This run uses the ASAP7 PDK with modified .lib files. The gates' delay, capacitance and power values were changed, so the results differ from those of the original ASAP7. The other PDK files (.lef, .gds, wire RC) are unchanged.

<file path="src/rtl/define_state.sv">
// Shared arbiter types: FSM state enum, requester indices and the read-tag format.
package define_state;

  localparam int unsigned NUM_REQ = 4;
  localparam int unsigned ADDR_W  = 18;
  localparam int unsigned DATA_W  = 16;

  localparam logic [1:0] REQ_UART = 2'd0;
  localparam logic [1:0] REQ_M2   = 2'd1;
  localparam logic [1:0] REQ_M1   = 2'd2;
  localparam logic [1:0] REQ_VGA  = 2'd3;

  typedef enum logic [1:0] {
    S_ARB_IDLE       = 2'd0,
    S_ARB_GRANT      = 2'd1,
    S_ARB_TURNAROUND = 2'd2
  } arb_state_e;

  typedef struct packed {
    logic       valid;
    logic [1:0] id;
  } rd_tag_t;

  function automatic logic [1:0] onehot_to_idx(input logic [NUM_REQ-1:0] oh);
    logic [1:0] idx;
    idx = 2'd0;
    for (int i = NUM_REQ - 1; i >= 0; i--) begin
      if (oh[i]) idx = 2'(i);
    end
    return idx;
  endfunction

endpackage

</file>
<file path="src/rtl/sram_arb_priority_enc.sv">
// Fixed-priority encoder: lowest-indexed asserted request wins.
module sram_arb_priority_enc
  import define_state::*;
(
  input  logic [NUM_REQ-1:0] i_req,
  output logic [NUM_REQ-1:0] o_onehot,
  output logic               o_any
);

  // Two's-complement trick isolates the lowest set bit.
  assign o_onehot = i_req & (~i_req + NUM_REQ'(1));
  assign o_any    = |i_req;

endmodule

</file>
<file path="src/rtl/sram_arbiter.sv">
// Four-way fixed-priority SRAM bus arbiter with tagged read-valid pipeline.
// Optional ownership timeout compiled in with SRAM_ARB_TIMEOUT_EN.
module sram_arbiter
  import define_state::*;
#(
  parameter int unsigned READ_LATENCY   = 2,
  parameter logic [25:0] TIMEOUT_CYCLES = 26'd49999999
) (
  input  logic                             Clock,
  input  logic                             Reset,
  input  logic [NUM_REQ-1:0]               req,
  input  logic [NUM_REQ-1:0][ADDR_W-1:0]   req_address,
  input  logic [NUM_REQ-1:0][DATA_W-1:0]   req_write_data,
  input  logic [NUM_REQ-1:0]               req_we_n,
  output logic [NUM_REQ-1:0]               grant,
  output logic [NUM_REQ-1:0]               read_valid,
  output logic [ADDR_W-1:0]                SRAM_address,
  output logic [DATA_W-1:0]                SRAM_write_data,
  output logic                             SRAM_we_n,
  output logic [1:0]                       owner,
  output logic                             timeout_error
);

  arb_state_e          r_state;
  logic [NUM_REQ-1:0]  r_grant;
  logic [1:0]          r_owner;
  logic [ADDR_W-1:0]   r_last_addr;
  rd_tag_t             r_pipe [READ_LATENCY];

  logic [NUM_REQ-1:0]  w_blocked;
  logic [NUM_REQ-1:0]  w_req_elig;
  logic [NUM_REQ-1:0]  w_sel_oh;
  logic                w_sel_any;
  logic                w_timeout_hit;
  logic                w_revoke;
  logic                w_rd_issue;

  assign w_req_elig = req & ~w_blocked;
  assign w_revoke   = !req[r_owner] || w_timeout_hit;
  assign w_rd_issue = (r_state == S_ARB_GRANT) && req_we_n[r_owner];

  sram_arb_priority_enc u_prio (
    .i_req    (w_req_elig),
    .o_onehot (w_sel_oh),
    .o_any    (w_sel_any)
  );

  always_ff @(posedge Clock) begin
    if (Reset) begin
      r_state     <= S_ARB_IDLE;
      r_grant     <= '0;
      r_owner     <= REQ_VGA;
      r_last_addr <= '0;
    end else begin
      case (r_state)
        S_ARB_IDLE, S_ARB_TURNAROUND: begin
          if (w_sel_any) begin
            r_state <= S_ARB_GRANT;
            r_grant <= w_sel_oh;
            r_owner <= onehot_to_idx(w_sel_oh);
          end else begin
            r_state <= S_ARB_IDLE;
            r_grant <= '0;
          end
        end
        S_ARB_GRANT: begin
          r_last_addr <= req_address[r_owner];
          if (w_revoke) begin
            r_state <= S_ARB_TURNAROUND;
            r_grant <= '0;
          end
        end
        default: begin
          r_state <= S_ARB_IDLE;
          r_grant <= '0;
        end
      endcase
    end
  end

  // Tags travel with the read so completions survive an ownership change.
  always_ff @(posedge Clock) begin
    if (Reset) begin
      for (int i = 0; i < int'(READ_LATENCY); i++) r_pipe[i] <= '0;
    end else begin
      r_pipe[0] <= {w_rd_issue, r_owner};
      for (int i = 1; i < int'(READ_LATENCY); i++) r_pipe[i] <= r_pipe[i-1];
    end
  end

  always_comb begin
    read_valid = '0;
    if (r_pipe[READ_LATENCY-1].valid) read_valid[r_pipe[READ_LATENCY-1].id] = 1'b1;
  end

  always_comb begin
    if (r_state == S_ARB_GRANT) begin
      SRAM_address    = req_address[r_owner];
      SRAM_write_data = req_write_data[r_owner];
      SRAM_we_n       = req_we_n[r_owner];
    end else begin
      SRAM_address    = r_last_addr;
      SRAM_write_data = '0;
      SRAM_we_n       = 1'b1;
    end
  end

  assign grant = r_grant;
  assign owner = r_owner;

`ifdef SRAM_ARB_TIMEOUT_EN
  logic [25:0]        r_tmo_cnt;
  logic [NUM_REQ-1:0] r_blocked;
  logic               r_tmo_err;

  assign w_timeout_hit = (r_state == S_ARB_GRANT) && (r_tmo_cnt == TIMEOUT_CYCLES - 26'd1);
  assign w_blocked     = r_blocked;
  assign timeout_error = r_tmo_err;

  // A revoked requester stays masked until it lets go of req.
  always_ff @(posedge Clock) begin
    if (Reset) begin
      r_tmo_cnt <= '0;
      r_blocked <= '0;
      r_tmo_err <= 1'b0;
    end else begin
      r_tmo_cnt <= (r_state == S_ARB_GRANT) ? r_tmo_cnt + 26'd1 : '0;
      r_blocked <= (r_blocked & req) | (w_timeout_hit ? r_grant : '0);
      if (w_timeout_hit) r_tmo_err <= 1'b1;
    end
  end
`else
  assign w_timeout_hit = 1'b0;
  assign w_blocked     = '0;
  assign timeout_error = 1'b0;
`endif

endmodule

</file>
<file path="config.mk">
export PLATFORM = asap7
export DESIGN_NAME = sram_arbiter
export DESIGN_NICKNAME = d
export VERILOG_FILES = /design/src/rtl/define_state.sv /design/src/rtl/sram_arb_priority_enc.sv /design/src/rtl/sram_arbiter.sv
export SDC_FILE = /design/constraint.sdc
export NUM_CORES = 1
export LEC_CHECK = 0
export BC_NLDM_LIB_FILES = /design/modified/asap7sc7p5t_AO_RVT_FF_nldm_211120.lib /design/modified/asap7sc7p5t_INVBUF_RVT_FF_nldm_220122.lib /design/modified/asap7sc7p5t_OA_RVT_FF_nldm_211120.lib /design/modified/asap7sc7p5t_SIMPLE_RVT_FF_nldm_211120.lib /design/modified/asap7sc7p5t_SEQ_RVT_FF_nldm_220123.lib
export BUFFER_PORTS_ARGS = -buffer_cell BUFx2_ASAP7_75t_R
export CAP_MARGIN = 40
export CORE_UTILIZATION = 30
export CORNER = BC
export DETAILED_ROUTE_END_ITERATION = 10
export PLACE_DENSITY_LB_ADDON = 0.2
export RECOVER_POWER = 100
export SYNTH_ARGS = -nofsm -noshare
export SYNTH_HDL_FRONTEND = slang
export SYNTH_SLANG_ARGS = --single-unit
</file>
<file path="constraint.sdc">
# times in ps, capacitances in fF
create_clock -name Clock -period 257 [get_ports Clock]
set_clock_uncertainty 15 [all_clocks]
set_input_delay 12.85 -clock Clock [delete_from_list [all_inputs] [get_ports Clock]]
set_output_delay 12.85 -clock Clock [all_outputs]
set_load 3 [all_outputs]
</file>
<file path="asap7_excerpts/config.mk">
# Some lines of asap7/config.mk
# The design's config.mk overrides what is set with ?=.
export DONT_USE_CELLS          = *x1p*_ASAP7* *xp*_ASAP7*
export DONT_USE_CELLS          += SDF* ICG*
export PLACE_DENSITY ?= 0.60
export MIN_ROUTING_LAYER       ?= M2
export MIN_CLK_ROUTING_LAYER   ?= M4
export MAX_ROUTING_LAYER       ?= M7
</file>
<file path="asap7_excerpts/tech.lef">
# Some lines of asap7/lef/asap7_tech_1x_201209.lef
LAYER M1
  TYPE ROUTING ;
  DIRECTION VERTICAL ;
  PITCH 0.036 ;
  WIDTH 0.018 ;
END M1
LAYER M2
  TYPE ROUTING ;
  DIRECTION HORIZONTAL ;
  WIDTH 0.018 ;
  PITCH 0.045 0.036 ;
END M2
LAYER M3
  TYPE ROUTING ;
  DIRECTION VERTICAL ;
  PITCH 0.036 ;
  WIDTH 0.018 ;
END M3
LAYER M4
  TYPE ROUTING ;
  DIRECTION HORIZONTAL ;
  PITCH 0.048 ;
  WIDTH 0.024 ;
END M4
LAYER M5
  TYPE ROUTING ;
  DIRECTION VERTICAL ;
  PITCH 0.048 ;
  WIDTH 0.024 ;
END M5
LAYER M6
  TYPE ROUTING ;
  DIRECTION HORIZONTAL ;
  PITCH 0.064 ;
  WIDTH 0.032 ;
END M6
LAYER M7
  TYPE ROUTING ;
  DIRECTION VERTICAL ;
  PITCH 0.064 ;
  WIDTH 0.032 ;
  TYPE ROUTING ;
  DIRECTION VERTICAL ;
END M7
# Some lines of asap7/lef/asap7sc7p5t_28_R_1x_220121a.lef
SITE asap7sc7p5t
  CLASS CORE ;
  SIZE 0.054 BY 0.270 ;
END asap7sc7p5t
</file>
<file path="asap7_excerpts/setRC.tcl">
# Some lines of asap7/setRC.tcl
# kohm/um and fF/um, for estimates until the routed wires are extracted.
set_layer_rc -layer M2 -resistance 4.62311E-02 -capacitance 1.84542E-01
set_layer_rc -layer M3 -resistance 3.63251E-02 -capacitance 1.53955E-01
set_layer_rc -layer M4 -resistance 2.03083E-02 -capacitance 1.89434E-01
set_layer_rc -layer M5 -resistance 1.93005E-02 -capacitance 1.71593E-01
set_layer_rc -layer M6 -resistance 1.18619E-02 -capacitance 1.76146E-01
set_layer_rc -layer M7 -resistance 1.25311E-02 -capacitance 1.47030E-01
set_wire_rc -signal -resistance 3.23151E-02 -capacitance 1.73323E-01
set_wire_rc -clock -resistance 5.13971E-02 -capacitance 1.44549E-01
</file>
<file path="asap7_excerpts/modified/cells.lib">
/* modified .lib (not the original values) */
/* An excerpt, not the whole library; the values are the modified ones that the flow read. It holds,
   for a selection of cell families, the type with the most instances after synthesis of run 1. Some
   cells of the worst setup path after layout of run 1 are included. Some of that path's arcs have
   their delay table, with only the index points near the path's slews and loads. Where several
   tables fit an arc's edges, the slowest sets its delay; tables that set no delay on this path are
   left out. The other tables are samples, cut to their first index points. Units and nominal
   conditions, the same in each file, are given once. Everything else is left out. */
/* /design/modified/asap7sc7p5t_AO_RVT_FF_nldm_211120.lib (modified) */
library (asap7sc7p5t_AO_RVT_FF_nldm_211120) {
  delay_model : table_lookup;
  capacitive_load_unit (1,ff);
  leakage_power_unit : "1pW";
  time_unit : "1ps";
  voltage_unit : "1V";
  nom_voltage : 0.77;
  lu_table_template (delay_template_7x7_x1) {
    variable_1 : input_net_transition;
    variable_2 : total_output_net_capacitance;
  }
  cell (AO21x1_ASAP7_75t_R) {
    area : 0.08748;
    leakage_power () {
      value : 63.9718;
    }
    pin (Y) {
      direction : output;
      function : "(A1 * A2) + (B)";
      timing () {
        related_pin : "B";
        timing_sense : positive_unate;
        timing_type : combinational;
        when : "(!A1 * A2)";
        cell_fall (delay_template_7x7_x1) {
          index_1 ("5, 10");
          index_2 ("0.72, 1.44");
          values ( \
            "21.8794, 25.0666", \
            "23.507, 26.6967" \
          );
        }
      }
    }
    pin (A1) {
      direction : input;
      capacitance : 0.78121;
      rise_capacitance : 0.78121;
      fall_capacitance : 0.770612;
    }
    pin (A2) {
      direction : input;
      capacitance : 0.799058;
      rise_capacitance : 0.799058;
      fall_capacitance : 0.798841;
    }
    pin (B) {
      direction : input;
      capacitance : 0.799423;
      rise_capacitance : 0.789791;
      fall_capacitance : 0.799423;
    }
  }
}
/* /design/modified/asap7sc7p5t_INVBUF_RVT_FF_nldm_220122.lib (modified) */
library (asap7sc7p5t_INVBUF_RVT_FF_nldm_211120) {
  lu_table_template (delay_template_7x7_x1) {
    variable_1 : input_net_transition;
    variable_2 : total_output_net_capacitance;
  }
  cell (BUFx12f_ASAP7_75t_R) {
    area : 0.26244;
    pin (Y) {
      direction : output;
      function : "A";
      timing () {
        related_pin : "A";
        timing_sense : positive_unate;
        timing_type : combinational;
        cell_fall (delay_template_7x7_x1) {
          index_1 ("5, 10, 20");
          index_2 ("5.76, 11.52, 23.04");
          values ( \
            "11.6394, 13.299, 16.0678", \
            "13.1621, 14.8228, 17.6127", \
            "16.0215, 17.6951, 20.5015" \
          );
        }
      }
    }
    pin (A) {
      direction : input;
      capacitance : 2.78387;
      rise_capacitance : 2.78387;
      fall_capacitance : 2.77869;
    }
  }
  cell (BUFx2_ASAP7_75t_R) {
    area : 0.0729;
    leakage_power () {
      value : 64.3642;
    }
    pin (Y) {
      direction : output;
      function : "A";
    }
    pin (A) {
      direction : input;
      capacitance : 0.617435;
      rise_capacitance : 0.617435;
      fall_capacitance : 0.617075;
    }
  }
  cell (INVx1_ASAP7_75t_R) {
    area : 0.04374;
    leakage_power () {
      value : 45.9888;
    }
    pin (Y) {
      direction : output;
      function : "!A";
      timing () {
        related_pin : "A";
        timing_sense : negative_unate;
        timing_type : combinational;
        cell_rise (delay_template_7x7_x1) {
          index_1 ("5, 10");
          index_2 ("0.72, 1.44");
          values ( \
            "7.77357, 10.7294", \
            "9.98574, 13.2463" \
          );
        }
      }
    }
    pin (A) {
      direction : input;
      capacitance : 0.69739;
      rise_capacitance : 0.697352;
      fall_capacitance : 0.69739;
    }
  }
}
/* /design/modified/asap7sc7p5t_OA_RVT_FF_nldm_211120.lib (modified) */
library (asap7sc7p5t_OA_RVT_FF_nldm_211120) {
  lu_table_template (delay_template_7x7_x1) {
    variable_1 : input_net_transition;
    variable_2 : total_output_net_capacitance;
  }
  power_lut_template (power_template_7x7_x1) {
    variable_1 : input_transition_time;
    variable_2 : total_output_net_capacitance;
  }
  cell (OA211x2_ASAP7_75t_R) {
    area : 0.11664;
    leakage_power () {
      value : 116.462;
    }
    pin (Y) {
      direction : output;
      function : "(A1 * B * C) + (A2 * B * C)";
      timing () {
        related_pin : "C";
        timing_sense : positive_unate;
        timing_type : combinational;
        when : "(A1 * A2 * B)";
        cell_fall (delay_template_7x7_x1) {
          index_1 ("10, 20");
          index_2 ("1.44, 2.88, 5.76");
          values ( \
            "27.8105, 30.6407, 35.129", \
            "30.9928, 33.8277, 38.3014" \
          );
        }
      }
      internal_power () {
        related_pin : "C";
        when : "(!A1 * A2 * B)";
        rise_power (power_template_7x7_x1) {
          index_1 ("5, 10, 20");
          index_2 ("1.44, 2.88");
          values ( \
            "0.217684, 0.223375", \
            "0.215665, 0.221163", \
            "0.21316, 0.217805" \
          );
        }
      }
    }
    pin (A1) {
      direction : input;
      capacitance : 0.530343;
      rise_capacitance : 0.525906;
      fall_capacitance : 0.530343;
    }
    pin (A2) {
      direction : input;
      capacitance : 0.559011;
      rise_capacitance : 0.558666;
      fall_capacitance : 0.559011;
    }
    pin (B) {
      direction : input;
      capacitance : 0.428277;
      rise_capacitance : 0.428277;
      fall_capacitance : 0.421685;
    }
    pin (C) {
      direction : input;
      capacitance : 0.438316;
      rise_capacitance : 0.438316;
      fall_capacitance : 0.430359;
    }
  }
}
/* /design/modified/asap7sc7p5t_SIMPLE_RVT_FF_nldm_211120.lib (modified) */
library (asap7sc7p5t_SIMPLE_RVT_FF_nldm_250407) {
  lu_table_template (delay_template_7x7) {
    variable_1 : input_net_transition;
    variable_2 : total_output_net_capacitance;
  }
  power_lut_template (power_template_7x7) {
    variable_1 : input_transition_time;
    variable_2 : total_output_net_capacitance;
  }
  cell (AND2x2_ASAP7_75t_R) {
    area : 0.08748;
    cell_leakage_power : 75.8533;
    leakage_power () {
      value : 75.8533;
    }
    pin (Y) {
      direction : output;
      function : "(A * B)";
    }
    pin (A) {
      direction : input;
      capacitance : 0.616424;
      rise_capacitance : 0.616424;
      fall_capacitance : 0.604117;
    }
    pin (B) {
      direction : input;
      capacitance : 0.628942;
      rise_capacitance : 0.627992;
      fall_capacitance : 0.628942;
    }
  }
  cell (AND2x4_ASAP7_75t_R) {
    area : 0.1458;
    pin (Y) {
      direction : output;
      function : "(A * B)";
      timing () {
        related_pin : "B";
        timing_sense : positive_unate;
        timing_type : combinational;
        cell_fall (delay_template_7x7) {
          index_1 ("5, 10, 20, 40");
          index_2 ("2.88, 5.76");
          values ( \
            "21.4555, 25.009", \
            "24.0946, 27.6421", \
            "29.0965, 32.6435", \
            "36.5544, 40.295" \
          );
        }
      }
    }
    pin (A) {
      direction : input;
      capacitance : 1.22984;
      rise_capacitance : 1.22984;
      fall_capacitance : 1.20519;
    }
    pin (B) {
      direction : input;
      capacitance : 1.18516;
      rise_capacitance : 1.18305;
      fall_capacitance : 1.18516;
    }
  }
  cell (NAND2x1_ASAP7_75t_R) {
    area : 0.08748;
    cell_leakage_power : 112.455;
    leakage_power () {
      value : 112.455;
    }
    pin (Y) {
      direction : output;
      function : "(!A) + (!B)";
      timing () {
        related_pin : "A";
        timing_sense : negative_unate;
        timing_type : combinational;
        cell_rise (delay_template_7x7) {
          index_1 ("5, 10, 20");
          index_2 ("0.72, 1.44, 2.88");
          values ( \
            "9.30593, 11.7086, 16.3792", \
            "11.2728, 13.6898, 18.3922", \
            "14.7532, 17.6291, 22.5168" \
          );
        }
      }
      internal_power () {
        related_pin : "B";
        rise_power (power_template_7x7) {
          index_1 ("5, 10");
          index_2 ("0.72, 1.44");
          values ( \
            "0.238273, 0.260509", \
            "0.217319, 0.236611" \
          );
        }
      }
    }
    pin (A) {
      direction : input;
      capacitance : 1.00345;
      rise_capacitance : 1.00345;
      fall_capacitance : 0.972138;
    }
    pin (B) {
      direction : input;
      capacitance : 1.00491;
      rise_capacitance : 1.00341;
      fall_capacitance : 1.00491;
    }
  }
  cell (NOR2x1_ASAP7_75t_R) {
    area : 0.08748;
    cell_leakage_power : 62.3871;
    leakage_power () {
      value : 62.3871;
    }
    pin (Y) {
      direction : output;
      function : "(!A * !B)";
      timing () {
        related_pin : "A";
        timing_sense : negative_unate;
        timing_type : combinational;
        cell_rise (delay_template_7x7) {
          index_1 ("5, 10, 20");
          index_2 ("0.72, 1.44, 2.88");
          values ( \
            "6.52121, 8.33682, 11.8879", \
            "7.69256, 9.56612, 13.135", \
            "9.20163, 11.4354, 15.401" \
          );
        }
      }
    }
    pin (A) {
      direction : input;
      capacitance : 0.969602;
      rise_capacitance : 0.936948;
      fall_capacitance : 0.969602;
    }
    pin (B) {
      direction : input;
      capacitance : 0.982729;
      rise_capacitance : 0.982729;
      fall_capacitance : 0.980985;
    }
  }
  cell (OR2x2_ASAP7_75t_R) {
    area : 0.08748;
    cell_leakage_power : 105.731;
    leakage_power () {
      value : 105.731;
    }
    pin (Y) {
      direction : output;
      function : "(A) + (B)";
      timing () {
        related_pin : "B";
        timing_sense : positive_unate;
        timing_type : combinational;
        cell_fall (delay_template_7x7) {
          index_1 ("10, 20");
          index_2 ("1.44, 2.88");
          values ( \
            "24.802, 28.2342", \
            "29.0429, 32.4559" \
          );
        }
      }
    }
    pin (A) {
      direction : input;
      capacitance : 0.665978;
      rise_capacitance : 0.651353;
      fall_capacitance : 0.665978;
    }
    pin (B) {
      direction : input;
      capacitance : 0.663569;
      rise_capacitance : 0.663569;
      fall_capacitance : 0.662906;
    }
  }
  cell (TIELOx1_ASAP7_75t_R) {
    area : 0.04374;
    cell_leakage_power : 1.42434;
    leakage_power () {
      value : 1.42434;
    }
    pin (L) {
      direction : output;
      function : "0";
    }
  }
}
/* /design/modified/asap7sc7p5t_SEQ_RVT_FF_nldm_220123.lib (modified) */
library (asap7sc7p5t_SEQ_RVT_FF_nldm_220123) {
  lu_table_template (delay_template_7x7) {
    variable_1 : input_net_transition;
    variable_2 : total_output_net_capacitance;
  }
  power_lut_template (passive_power_template_7x1) {
    variable_1 : input_transition_time;
  }
  cell (DFFHQNx1_ASAP7_75t_R) {
    area : 0.2916;
    leakage_power () {
      value : 156.726;
    }
    pin (QN) {
      direction : output;
      function : "IQN";
    }
    pin (CLK) {
      direction : input;
      capacitance : 0.475029;
      rise_capacitance : 0.470879;
      fall_capacitance : 0.475029;
      internal_power () {
        when : "(!D * !QN)";
        fall_power (passive_power_template_7x1) {
          index_1 ("5, 10, 20");
          values ( \
            "0.642345, 0.63716, 0.632546" \
          );
        }
      }
    }
    pin (D) {
      direction : input;
      capacitance : 0.565429;
      rise_capacitance : 0.565429;
      fall_capacitance : 0.563523;
    }
    ff (IQN,IQNN) {
      clocked_on : "CLK";
      next_state : "!D";
    }
  }
  cell (DFFHQNx2_ASAP7_75t_R) {
    area : 0.30618;
    pin (QN) {
      direction : output;
      function : "IQN";
      timing () {
        related_pin : "CLK";
        timing_sense : non_unate;
        timing_type : rising_edge;
        cell_fall (delay_template_7x7) {
          index_1 ("10, 20");
          index_2 ("1.44, 2.88");
          values ( \
            "46.8428, 51.4571", \
            "49.9324, 54.546" \
          );
        }
      }
    }
    pin (CLK) {
      direction : input;
      capacitance : 0.474983;
      rise_capacitance : 0.470848;
      fall_capacitance : 0.474983;
    }
    pin (D) {
      direction : input;
      capacitance : 0.565613;
      rise_capacitance : 0.565613;
      fall_capacitance : 0.563683;
    }
    ff (IQN,IQNN) {
      clocked_on : "CLK";
      next_state : "!D";
    }
  }
}
</file>
(results with the modified .lib)
# Use of the excerpt's cells after synthesis of run 1
[synth_cells_by_type]
columns = ["cell", "n", "area_um2"]
rows = [
  ["OA211x2", 56, 6.532],
  ["INVx1", 50, 2.187],
  ["NAND2x1", 43, 3.762],
  ["AO21x1", 34, 2.974],
  ["DFFHQNx1", 32, 9.331],
  ["AND2x2", 32, 2.799],
  ["OR2x2", 20, 1.750],
  ["BUFx2", 20, 1.458],
  ["NOR2x1", 5, 0.437],
  ["AND2x4", 1, 0.146],
  ["TIELOx1", 1, 0.044],
  ["other types (15)", 93, 11.022],
  ["total", 387, 42.442],
]

# Cell delays on the worst setup path of the routed design of run 1
# Extracted parasitics: loads include the wires, and delays are computed at the effective capacitance, not at the whole load.
[layout_path_start]
kind = "reg-to-output"
launch_clock_arrival_ps = 38.3
[layout_path_arcs]
columns = ["cell", "arc", "edges", "input_wire_delay_ps", "input_transition_ps", "load_cap_fF", "arc_delay_ps"]
rows = [
  ["DFFHQNx2", "CLK->QN", "rise->fall", 0.0, 14.5, 2.48, 51.5],
  ["BUFx6f", "A->Y", "fall->fall", 0.3, 22.2, 12.49, 19.7],
  ["BUFx12f", "A->Y", "fall->fall", 2.4, 16.3, 12.92, 16.3],
  ["AND2x4", "B->Y", "fall->fall", 1.8, 11.7, 0.85, 22.4],
  ["AO21x1", "B->Y", "fall->fall", 0.1, 7.4, 0.68, 22.5],
  ["OR2x2", "B->Y", "fall->fall", 0.0, 10.0, 0.79, 23.3],
  ["OA211x2", "C->Y", "fall->fall", 0.1, 10.1, 1.71, 28.3],
  ["BUFx6f", "A->Y", "fall->fall", 0.2, 11.6, 3.46, 13.3],
]
[layout_capture]
arrival_ps = 240.7
required_ps = 229.2
setup_slack_ps = -11.5

(results with the modified .lib)
==> results.yml, run 1 <==
clocking:
  clk-insertion-delay-late_ps: 38
  cts_buffers: 5
  cts_max_path_buffers: 2
  cts.htree.levels: 2
  tritoncts: "built"
  cts.clk_slew.worst_paths_ps: 14
  numClockSinks: 32
  clock-root-buffer: "BUFx4_ASAP7_75t_R"
floorplan:
  floorplan.rows: 43
  die-area_sq_um: 193
  fp.dieW_um: 13.9
  top_level_port_count: 192
  floorplan.die.height_um: 13.9
  initial_util: 0.309
  core_area_sq_um: 137
min_path:
  hold_path_class: "primary input to flip-flop"
  holdCritStartpoint: "Reset"
  worst_hold_path_cell_count: 3
  whs_endpoint: "r_pipe[0][2]"
finish:
  post-route-cell-area_sq_um: 66.6
  multi_input_area_sq_um: 30.3
  stdcell_count: 684
  fillers: 732
  sequential_cell_area_sq_um: 9.36
  antenna-diode-count: 0
  final_net_count: 743
  synthToLayoutAreaGrowth_pct: 57.0
  drive_gt1_frac: 0.664
timing:
  finalSetupViolCount: 30
  fmaxAchievable_mhz: 3720
  period_minus_slack_ps: 269
  fin_crit_sh: 1.04
  grt_setup_unrepaired: "yes"
  final_max_slew_viol_count: 0
  hold_slack_ps: 3.73
  slew_headroom: 0.712
  timing.setup.tns_ps: -218
  final.setup.worst_slack_ps: -11.5
  hold_violations: 0
  worst-slew-pin-transition_ps: 92.2
run_status:
  status: "finished, violations left"
  violations_in_the_final_reports: "setup timing"
route:
  postRouteAntennaNets: 0
  viasPerCell: 6.36
  wl_cell_um: 1.99
  routed_wirelength_um: 1360
  m4_wirelength_um: 202
  detail_route.first_pass.iterations: 4
  m3RoutedLength_um: 575
  drt_iter0_drc: 85
  vias: 4353
  drc_errors: 0
  wl_m2_um: 519
power:
  power.share.switching: 0.356
  total_leakage_power_nw: 42.4
  cellInternalPower_mw: 0.561
  share_comb_of_total_power: 0.579
  seqPwrFrac: 0.240
  switching_power_total_mw: 0.310
  powerDensity_mw_per_mm2: 13100
  clock_power_share: 0.182
  irDropWorstVdd_mv: 3.33
placement:
  dpl.cell_count: 642
  detailed_place.area_sq_um: 57.4
  numPortBuffers: 190
  gp_congestion: 0.575
  hpwlAfterDp_um: 933
setup_path:
  end_kind: "primary output"
  timing.critical_path.slowest_stage_cell: "DFFHQNx2_ASAP7_75t_R"
  timing.critical_path.required_ps: 229
  rr_endpoint: "grant[2]"
  count_of_cells_along_the_worst_register_to_register_path: 8
  rrSetupSlack_ps: 21
  worst-path-buf-inv: 3
  path_class: "flip-flop to primary output"
  crit_arrival_ps: 241
  crit-reg2reg-launch: "owner[1]"
  setup.worst_path.start_class: "flip-flop"
  critical_path.top_delay_family: "flip-flops"
  timing.critical_path.cells: "BUFx6f, BUFx12f, AND2x4, AO21x1, OR2x2, OA211x2, BUFx6f"
  critical_path.max_fanout: 8
  critical_path.max_stage_delay_ps: 51
  timing.critical_path.mode_cell: "BUFx6f_ASAP7_75t_R"
logic_synthesis:
  syn_inst: 387
  synthesis.area_sq_um: 42.4
  synth.distinct_cells: 26
  area_leader_netlist: "DFFHQNx1_ASAP7_75t_R"
  yosys_register_bits: 32
  main_combinational_cell_family_by_area_after_synthesis: "compound AO/OA/AOI/OAI gates"
  synth_sequential_area_ratio: 0.220
  synthTopCellsByArea: "DFFHQNx1_ASAP7_75t_R 22%, OA211x2_ASAP7_75t_R 15%, NAND2x1_ASAP7_75t_R 8.9%, AOI211x1_ASAP7_75t_R 7.4%, AO21x1_ASAP7_75t_R 7.0%"
  synth_simple_gate_area_share: 0.245
  yosys.area_share.adder: 0
  post_synth.cell_area_avg_sq_um: 0.110
  mappedNetlistNets: 533
  ys.warnings.count: 1
  complex_gate_fraction_of_the_synthesized_area: 0.411
  synthDominantCellAreaShare: 0.220
  synth_xor_area_frac: 0
global_route:
  grt_start_max_net_pins: 40
  grt_pass1_vias: 4266
  global_route_wire_length_before_repair_um: 2050
  all_layer_gr_usage: 0.0814
  overflow_left_after_global_routing: 0
run:
  drv.max_cap_violation_count: 0
through the flow:
step | utilization | power, mW | setup WS (ps)
floorplan | - | 0.498 | 42.8
global placement | 0.418 | 0.608 | 20.6
detailed placement | 0.418 | 0.609 | 18.4
CTS | 0.468 | 0.842 | -8.02
global route | 0.485 | 0.904 | -18.5
finish | 0.485 | 0.872 | -11.5
cells by family (layout without fill, tap and decap cells):
group,count (synthesis),after routing
other,1,1
buffers and inverters,87,296
AND/OR/NAND/NOR,116,118
flip-flops,32,32
AO/OA/AOI/OAI,151,151
worst min-delay path: cells and delay by family:
kind	cells	cell delay [ps]
simple gates	1	13
buf+inv	2	38
timing repair:
action                                  in CTS  in global routing
setup buffers                               12                  6
cloned                                       5                  4
hold endpoints to repair                    15                  0
resized for setup                           87                 35
hold buffers                                 7                  0
endpoints found under the setup margin      35                 35
pin swaps                                   40                 29
worst max path at each step:
stage	startpoint	endpoint	slack, ps	cells after the start
2_1_floorplan	owner[1]	SRAM_write_data[10]	43	5
3_3_place_gp	owner[1]	SRAM_write_data[6]	21	6
3_5_place_dp	owner[1]	SRAM_write_data[6]	18	6
4_1_cts	owner[1]	SRAM_write_data[6]	-8	7
5_1_grt	owner[1]	SRAM_write_data[6]	-19	7
6_report	owner[1]	SRAM_write_data[8]	-12	7
sequential cells by signal, indices dropped and copies added, names as in the netlist:
register and flops:
r_pipe 6, r_last_addr 18, owner 2, r_state 2
grant 4
cell usage after synthesis:
master and count:
AND2x4_ASAP7_75t_R 1, BUFx6f_ASAP7_75t_R 3, OA211x2_ASAP7_75t_R 56, BUFx2_ASAP7_75t_R 20, AO221x1_ASAP7_75t_R 1, OR5x1_ASAP7_75t_R 2, NOR3x1_ASAP7_75t_R 1, AND2x2_ASAP7_75t_R 32
OA21x2_ASAP7_75t_R 18, NOR2x1_ASAP7_75t_R 5, BUFx3_ASAP7_75t_R 10, OR2x2_ASAP7_75t_R 20, OR4x1_ASAP7_75t_R 2, AND3x1_ASAP7_75t_R 5, BUFx4f_ASAP7_75t_R 1, OR3x1_ASAP7_75t_R 4
AO21x1_ASAP7_75t_R 34, OR3x2_ASAP7_75t_R 1, INVx2_ASAP7_75t_R 3, AOI211x1_ASAP7_75t_R 18, INVx1_ASAP7_75t_R 50, DFFHQNx1_ASAP7_75t_R 32, NAND2x1_ASAP7_75t_R 43, AOI21x1_ASAP7_75t_R 21
TIELOx1_ASAP7_75t_R 1, OAI21x1_ASAP7_75t_R 3
metal layers:
metal / GRT usage / vias up / share of wire
M6: 0 / 0 / 0
M2: 0.175 / 2202 / 0.38
M5: 0.0304 / 0 / 0.048
M1: - / 1741 / -
M4: 0.0513 / 73 / 0.15
M7: 0 / - / 0
M3: 0.146 / 337 / 0.42
cell usage in the layout, fill, tap and decap left out:
cell,count
AND2x2_ASAP7_75t_R,14
AND2x4_ASAP7_75t_R,20
AND2x6_ASAP7_75t_R,1
AND3x1_ASAP7_75t_R,5
AO21x1_ASAP7_75t_R,34
AO221x1_ASAP7_75t_R,1
AOI211x1_ASAP7_75t_R,18
AOI21x1_ASAP7_75t_R,21
BUFx10_ASAP7_75t_R,2
BUFx12f_ASAP7_75t_R,7
BUFx16f_ASAP7_75t_R,1
BUFx2_ASAP7_75t_R,165
BUFx3_ASAP7_75t_R,36
BUFx4_ASAP7_75t_R,8
BUFx4f_ASAP7_75t_R,2
BUFx6f_ASAP7_75t_R,21
BUFx8_ASAP7_75t_R,1
DFFHQNx1_ASAP7_75t_R,30
DFFHQNx2_ASAP7_75t_R,2
INVx1_ASAP7_75t_R,50
INVx2_ASAP7_75t_R,1
INVx3_ASAP7_75t_R,1
INVx4_ASAP7_75t_R,1
NAND2x1_ASAP7_75t_R,24
NAND2x2_ASAP7_75t_R,19
NOR2x1_ASAP7_75t_R,5
NOR3x1_ASAP7_75t_R,1
OA211x2_ASAP7_75t_R,56
OA21x2_ASAP7_75t_R,18
OAI21x1_ASAP7_75t_R,3
OR2x2_ASAP7_75t_R,20
OR3x1_ASAP7_75t_R,4
OR3x2_ASAP7_75t_R,1
OR4x1_ASAP7_75t_R,2
OR5x1_ASAP7_75t_R,2
TIELOx1_ASAP7_75t_R,1
power groups by stage:
stage | Sequential (mW) | Combinational (mW) | Clock [mW]
after floorplan | 0.212 | 0.286 | 0
after global placement | 0.214 | 0.394 | 0
after detailed placement | 0.214 | 0.395 | 0
after CTS | 0.208 | 0.472 | 0.162
after global routing | 0.210 | 0.525 | 0.169
final | 0.209 | 0.504 | 0.159
area by class of cell:
type / count / area share
multi-input combinational: 269 / 0.455
timing repair buffer: 235 / 0.316
sequential: 32 / 0.140
tap: 86 / 0.0376
inverter: 53 / 0.0361
clock buffer: 8 / 0.0147
tie: 1 / 0.000656
No activity file was read; power rests on OpenSTA's default activity.
==> inputs of run 2 (changes only) <==
--- a/config.mk
+++ b/config.mk
@@ -5,6 +5,7 @@
 export SDC_FILE = /design/constraint.sdc
 export NUM_CORES = 1
 export LEC_CHECK = 0
+export ABC_AREA = 1
 export BC_NLDM_LIB_FILES = /design/modified/asap7sc7p5t_AO_RVT_FF_nldm_211120.lib /design/modified/asap7sc7p5t_INVBUF_RVT_FF_nldm_220122.lib /design/modified/asap7sc7p5t_OA_RVT_FF_nldm_211120.lib /design/modified/asap7sc7p5t_SIMPLE_RVT_FF_nldm_211120.lib /design/modified/asap7sc7p5t_SEQ_RVT_FF_nldm_220123.lib
 export BUFFER_PORTS_ARGS = -buffer_cell BUFx2_ASAP7_75t_R
 export CAP_MARGIN = 40
(results with the modified .lib)
==> run 2 against run 1 <==
- the flow now finishes without violations
- final cell count rose by 4.2%
- power decreased by 0.35%
- fmax increased by 6.1%
- clock power is 14% lower
- routed wire length fell by 4.8%
- flip-flop and latch count stayed put
- area after synthesis grew 3.0%
==> results.yml, run 2 <==
run_status:
  status: "complete, no violations"
setup_path:
  crit_arrival_ps: 225
  crit-reg2reg-launch: "r_state[0]"
  critical_path.top_delay_family: "buffers and inverters"
  end_kind: "primary output"
  crit_start: "r_state[0]"
  timing.critical_path.required_ps: 229
  setup.worst_path.start_class: "flip-flop"
  timing.critical_path.slowest_stage_cell: "DFFHQNx1_ASAP7_75t_R"
  path_class: "flip-flop to primary output"
  timing.critical_path.cells: "INVx4, AND2x4, INVx8, BUFx3, NAND2x2, OAI21x1, INVx4, BUFx2"
  critical_path.max_stage_delay_ps: 52
  timing.critical_path.mode_cell: "INVx4_ASAP7_75t_R"
  critical_path.max_fanout: 5
  worst-path-buf-inv: 5
timing:
  fmaxAchievable_mhz: 3950
  hold_violations: 0
  finalSetupViolCount: 0
  slew_headroom: 0.711
  period_minus_slack_ps: 253
  fin_crit_sh: 0.985
  grt_setup_unrepaired: "yes"
  worst-slew-pin-transition_ps: 92.5
  hold_slack_ps: 1.42
  final_max_slew_viol_count: 0
logic_synthesis:
  synthesis.area_sq_um: 43.7
  synthDominantCellAreaShare: 0.273
  synth.most_common_cell: "OA21x2_ASAP7_75t_R"
  yosys_register_bits: 32
  synthTopCellsByArea: "OA21x2_ASAP7_75t_R 27%, DFFHQNx1_ASAP7_75t_R 21%, OAI21x1_ASAP7_75t_R 16%, NOR2x1_ASAP7_75t_R 10%, BUFx2_ASAP7_75t_R 4.2%"
  postSynth.asyncResetShare: 0
  syn_inst: 375
  area_leader_netlist: "OA21x2_ASAP7_75t_R"
  synthTopCellsByCount: "117 x OA21x2_ASAP7_75t_R, 60 x OAI21x1_ASAP7_75t_R, 51 x NOR2x1_ASAP7_75t_R"
  post_synth.cell_area_avg_sq_um: 0.117
  mappedNetlistNets: 521
  synth_sequential_area_ratio: 0.213
  synth-main-ff-cell: "DFFHQNx1_ASAP7_75t_R"
  synth.distinct_cells: 23
  ys.warnings.count: 1
clocking:
  clk-insertion-delay-late_ps: 38
  cts_buffers: 5
  cts.clk_slew.worst_paths_ps: 15
  cts_max_path_buffers: 2
  numClockSinks: 32
  tritoncts: "built"
  clock-root-buffer: "BUFx4_ASAP7_75t_R"
  cts.htree.levels: 2
power:
  irDropWorstVdd_mv: 3.29
  total_leakage_power_nw: 39.7
  seqPwrFrac: 0.233
  share_comb_of_total_power: 0.610
  switching_power_total_mw: 0.342
  power.share.switching: 0.393
  clock_power_share: 0.157
  powerDensity_mw_per_mm2: 13200
  cellInternalPower_mw: 0.527
floorplan:
  fp.dieW_um: 14.1
  die-area_sq_um: 198
  core_area_sq_um: 143
  top_level_port_count: 192
  floorplan.rows: 44
  floorplan.die.height_um: 14.1
  initial_util: 0.306
global_route:
  global_route_wire_length_before_repair_um: 2020
  grt_pass1_vias: 4444
  overflow_left_after_global_routing: 0
  grt_start_max_net_pins: 59
  all_layer_gr_usage: 0.0788
route:
  drc_errors: 0
  postRouteAntennaNets: 0
  routed_wirelength_um: 1300
  viasPerCell: 6.10
  wl_cell_um: 1.82
  drt_iter0_drc: 59
  detail_route.first_pass.iterations: 4
  vias: 4349
min_path:
  holdCritStartpoint: "req_address[9]"
  hold_path_class: "primary input to flip-flop"
finish:
  final_net_count: 770
  multi_input_area_sq_um: 29.7
  drive_gt1_frac: 0.717
  layout.cells.most_common_list: "240 x BUFx2_ASAP7_75t_R, 117 x OA21x2_ASAP7_75t_R, 60 x OAI21x1_ASAP7_75t_R"
  post-route-cell-area_sq_um: 65.9
  fillers: 836
  synthToLayoutAreaGrowth_pct: 50.8
  registers.top_by_ff_count: "r_last_addr"
  leading_cell_type_in_the_layout_fill_and_taps_excluded: "BUFx2_ASAP7_75t_R"
  antenna-diode-count: 0
  sequential_cell_area_sq_um: 9.35
  largest_register_ff_count: 18
placement:
  detailed_place.area_sq_um: 58.1
  numPortBuffers: 190
  hpwlAfterDp_um: 980
  gp_congestion: 0.563
run:
  drv.max_cap_violation_count: 0
[run 2: power by group through the flow]
stage | sequential [mW] | clock (mW) | combinational, mW
after floorplan | 0.205 | 0 | 0.343
after global placement | 0.206 | 0 | 0.446
after detailed placement | 0.206 | 0 | 0.448
after CTS | 0.201 | 0.139 | 0.501
after global routing | 0.203 | 0.144 | 0.554
final | 0.202 | 0.136 | 0.530
[run 2: logic make-up (layout without fill, tap and decap cells)]
family	after synthesis	after routing	share of synthesized area
other cells	1	1	0.00100
compound gates	182	182	0.445
buf+inv	64	314	0.117
simple gates	96	96	0.223
flops	32	32	0.213
[run 2: area by class of cell]
type,instances,share of cell area
multi-input combinational,278,0.450
inverter,33,0.0318
clock inverter,2,0.00243
tap,88,0.0389
timing repair buffer,273,0.324
tie,1,0.000663
sequential,32,0.142
clock buffer,6,0.00995
[run 2: repair_timing]
action,4_1_cts,5_1_grt
pin swaps,0,4
hold buffers,63,0
gates resized for setup,3,34
endpoints found under the setup margin,18,18
hold endpoints to repair,32,0
setup buffers,6,4
[run 2: per-stage QoR]
step                setup WS (ps)  power (mW)  setup TNS, ps  std cells   util
floorplan                    54.3       0.548              0        375      -
global placement             34.7       0.652              0        632  0.406
detailed placement           31.3       0.654              0        632  0.406
CTS                          2.31       0.841              0        709  0.450
global route                -3.98       0.900          -35.6        713  0.461
finish                       3.89       0.868              0        713  0.461
[run 2: worst reg2reg max path, stage delays in order, from the launching register on]
cell and delay [ps]:
DFFHQNx1_ASAP7_75t_R 52, INVx4_ASAP7_75t_R 15, AND2x4_ASAP7_75t_R 35, INVx8_ASAP7_75t_R 14
BUFx12f_ASAP7_75t_R 17, NAND2x2_ASAP7_75t_R 13, OAI21x1_ASAP7_75t_R 11, BUFx3_ASAP7_75t_R 13
BUFx2_ASAP7_75t_R 12, NOR2x1_ASAP7_75t_R 6, BUFx2_ASAP7_75t_R 14
[run 2: layer usage]
metal	GRT usage	up-vias	share of wire	routed length (um)
M1	-	1746	-	-
M2	0.170	2160	0.37	478
M3	0.150	279	0.44	574
M4	0.0212	162	0.074	96
M5	0.0463	2	0.11	149
M6	0	0	0	0
M7	0	-	0	0
[run 2: final timing paths]
kind / to / slack [ps] / cells after the start
worst max register to register: r_last_addr[5] / 33 / 10
worst min-delay path: r_last_addr[9] / 1 / 6
worst max-delay path: SRAM_address[8] / 4 / 8
worst min register to register: r_pipe[0][5] / 21 / 1
==> inputs of run 3 (changes only) <==
--- a/config.mk
+++ b/config.mk
@@ -14,6 +14,7 @@
 export DETAILED_ROUTE_END_ITERATION = 10
 export PLACE_DENSITY_LB_ADDON = 0.2
 export RECOVER_POWER = 100
+export REMOVE_ABC_BUFFERS = 1
 export SYNTH_ARGS = -nofsm -noshare
 export SYNTH_HDL_FRONTEND = slang
 export SYNTH_SLANG_ARGS = --single-unit
(results with the modified .lib)
==> run 3 against run 2 <==
- the flow now finishes with violations (setup timing)
- final cell count did not move
- non-clock buffer count did not move
- core utilization rose by 0.23 points
- first-iteration DRC count did not move
- hold slack got worse by 0.22 ps
- largest power group unchanged
==> results.yml, run 3 (synthesized netlist as in run 2, its figures left out) <==
run_status:
  status: "finished, violations left"
  violations_in_the_final_reports: "setup timing"
timing:
  final_max_slew_viol_count: 0
  fin_crit_sh: 1.03
  worst-slew-pin-transition_ps: 118
  period_minus_slack_ps: 266
  timing.setup.tns_ps: -41.6
  final.setup.worst_slack_ps: -8.62
  fmaxAchievable_mhz: 3760
  slew_headroom: 0.631
  grt_setup_unrepaired: "yes"
  finalSetupViolCount: 12
  hold_violations: 0
clocking:
  clk-insertion-delay-late_ps: 39
  cts_buffers: 5
  cts_max_path_buffers: 2
  numClockSinks: 32
  clock-root-buffer: "BUFx4_ASAP7_75t_R"
  cts.htree.levels: 2
  cts.clk_slew.worst_paths_ps: 15
  tritoncts: "built"
route:
  detail_route.first_pass.iterations: 3
  routed_wirelength_um: 1310
  viasPerCell: 6.04
  drt_iter0_drc: 59
  postRouteAntennaNets: 0
  wl_cell_um: 1.84
  drc_errors: 0
  vias: 4308
finish:
  largest_register_ff_count: 18
  final_net_count: 770
  drive_gt1_frac: 0.717
  antenna-diode-count: 0
  layout.cells.most_common_list: "236 x BUFx2_ASAP7_75t_R, 117 x OA21x2_ASAP7_75t_R, 60 x OAI21x1_ASAP7_75t_R"
  registers.top_by_ff_count: "r_last_addr"
  leading_cell_type_in_the_layout_fill_and_taps_excluded: "BUFx2_ASAP7_75t_R"
  synthToLayoutAreaGrowth_pct: 51.6
  final_core_occ: 0.463
floorplan:
  floorplan.die.height_um: 14.1
  fp.dieW_um: 14.1
  die-area_sq_um: 198
  floorplan.rows: 44
  core_area_sq_um: 143
  initial_util: 0.306
  top_level_port_count: 192
power:
  total_leakage_power_nw: 40.1
  powerDensity_mw_per_mm2: 13300
  irDropWorstVdd_mv: 3.81
setup_path:
  end_kind: "primary output"
  crit_arrival_ps: 238
  timing.critical_path.required_ps: 229
  path_class: "flip-flop to primary output"
  setup.worst_path.start_class: "flip-flop"
  crit-reg2reg-launch: "r_state[0]"
  crit_start: "owner[0]"
  critical_path.max_fanout: 74
global_route:
  overflow_left_after_global_routing: 0
  grt_pass1_vias: 4535
  all_layer_gr_usage: 0.0789
  grt_start_max_net_pins: 75
  global_route_wire_length_before_repair_um: 2000
min_path:
  holdCritStartpoint: "req_address[9]"
  hold_path_class: "primary input to flip-flop"
placement:
  gp_congestion: 0.546
  numPortBuffers: 190
  dpl_worst_slack_ps: 11.6
  hpwlAfterDp_um: 985
run:
  drv.max_cap_violation_count: 0
## run 3: what timing repair did
item                                    4_1_cts  5_1_grt
pin swaps                                     2        6
setup buffers                                12        3
hold endpoints to repair                     25        0
cloned                                        0        2
resized for setup                             4       31
endpoints found under the setup margin       24       24
hold buffers                                 56        0
## run 3: power by group
group	total, mW	switching, mW	internal [mW]
logic	0.543	0.262	0.281
registers	0.202	0.0136	0.189
clock network	0.136	0.0686	0.0677
total	0.881	0.344	0.537
## run 3: final cells by class
type                    instances  area (sq um)
fillers                       829          76.8
clock inverters                 2         0.160
tie cells                       1        0.0437
flip-flops and latches         32          9.35
well taps                      88          2.57
multi-input cells             278          29.7
inverters                      33          2.10
repair buffers                273          21.8
clock buffers                   6         0.656
## run 3: worst max-delay path, cell delays in order, from the launching register on
cell and delay, ps:
DFFHQNx2_ASAP7_75t_R 54, BUFx6f_ASAP7_75t_R 34, OA21x2_ASAP7_75t_R 31, OA21x2_ASAP7_75t_R 16, OAI21x1_ASAP7_75t_R 8, INVx1_ASAP7_75t_R 11, BUFx3_ASAP7_75t_R 15
## run 3: path summary, 6_finish.rpt
check	end	slack, ps	cells past startpoint
worst max register to register	r_last_addr[10]	23	10
worst max-delay path	SRAM_address[0]	-9	6
worst min register to register	r_pipe[0][5]	21	1
worst min-delay path	r_last_addr[9]	1	6
## run 3: per-stage QoR
step / hold slack [ps] / instances / total power [mW] / area, sq um
2_1_floorplan: -8.45 / 344 / 0.538 / 40.7
3_3_place_gp: 20.6 / 632 / 0.655 / 58.3
3_5_place_dp: 20.3 / 632 / 0.657 / 58.3
4_1_cts: 0.0641 / 708 / 0.851 / 64.6
5_1_grt: 2.01 / 713 / 0.917 / 66.3
6_report: 1.20 / 713 / 0.881 / 66.3
## run 3: routing by layer
metal | global-route usage | routed length, um | up-vias | part of all wire
M1 | - | - | 1746 | -
M2 | 0.150 | 442 | 2146 | 0.34
M3 | 0.159 | 609 | 244 | 0.46
M4 | 0.0231 | 88 | 168 | 0.067
M5 | 0.0543 | 172 | 4 | 0.13
M6 | 0 | 0 | 0 | 0
M7 | 0 | 0 | - | 0
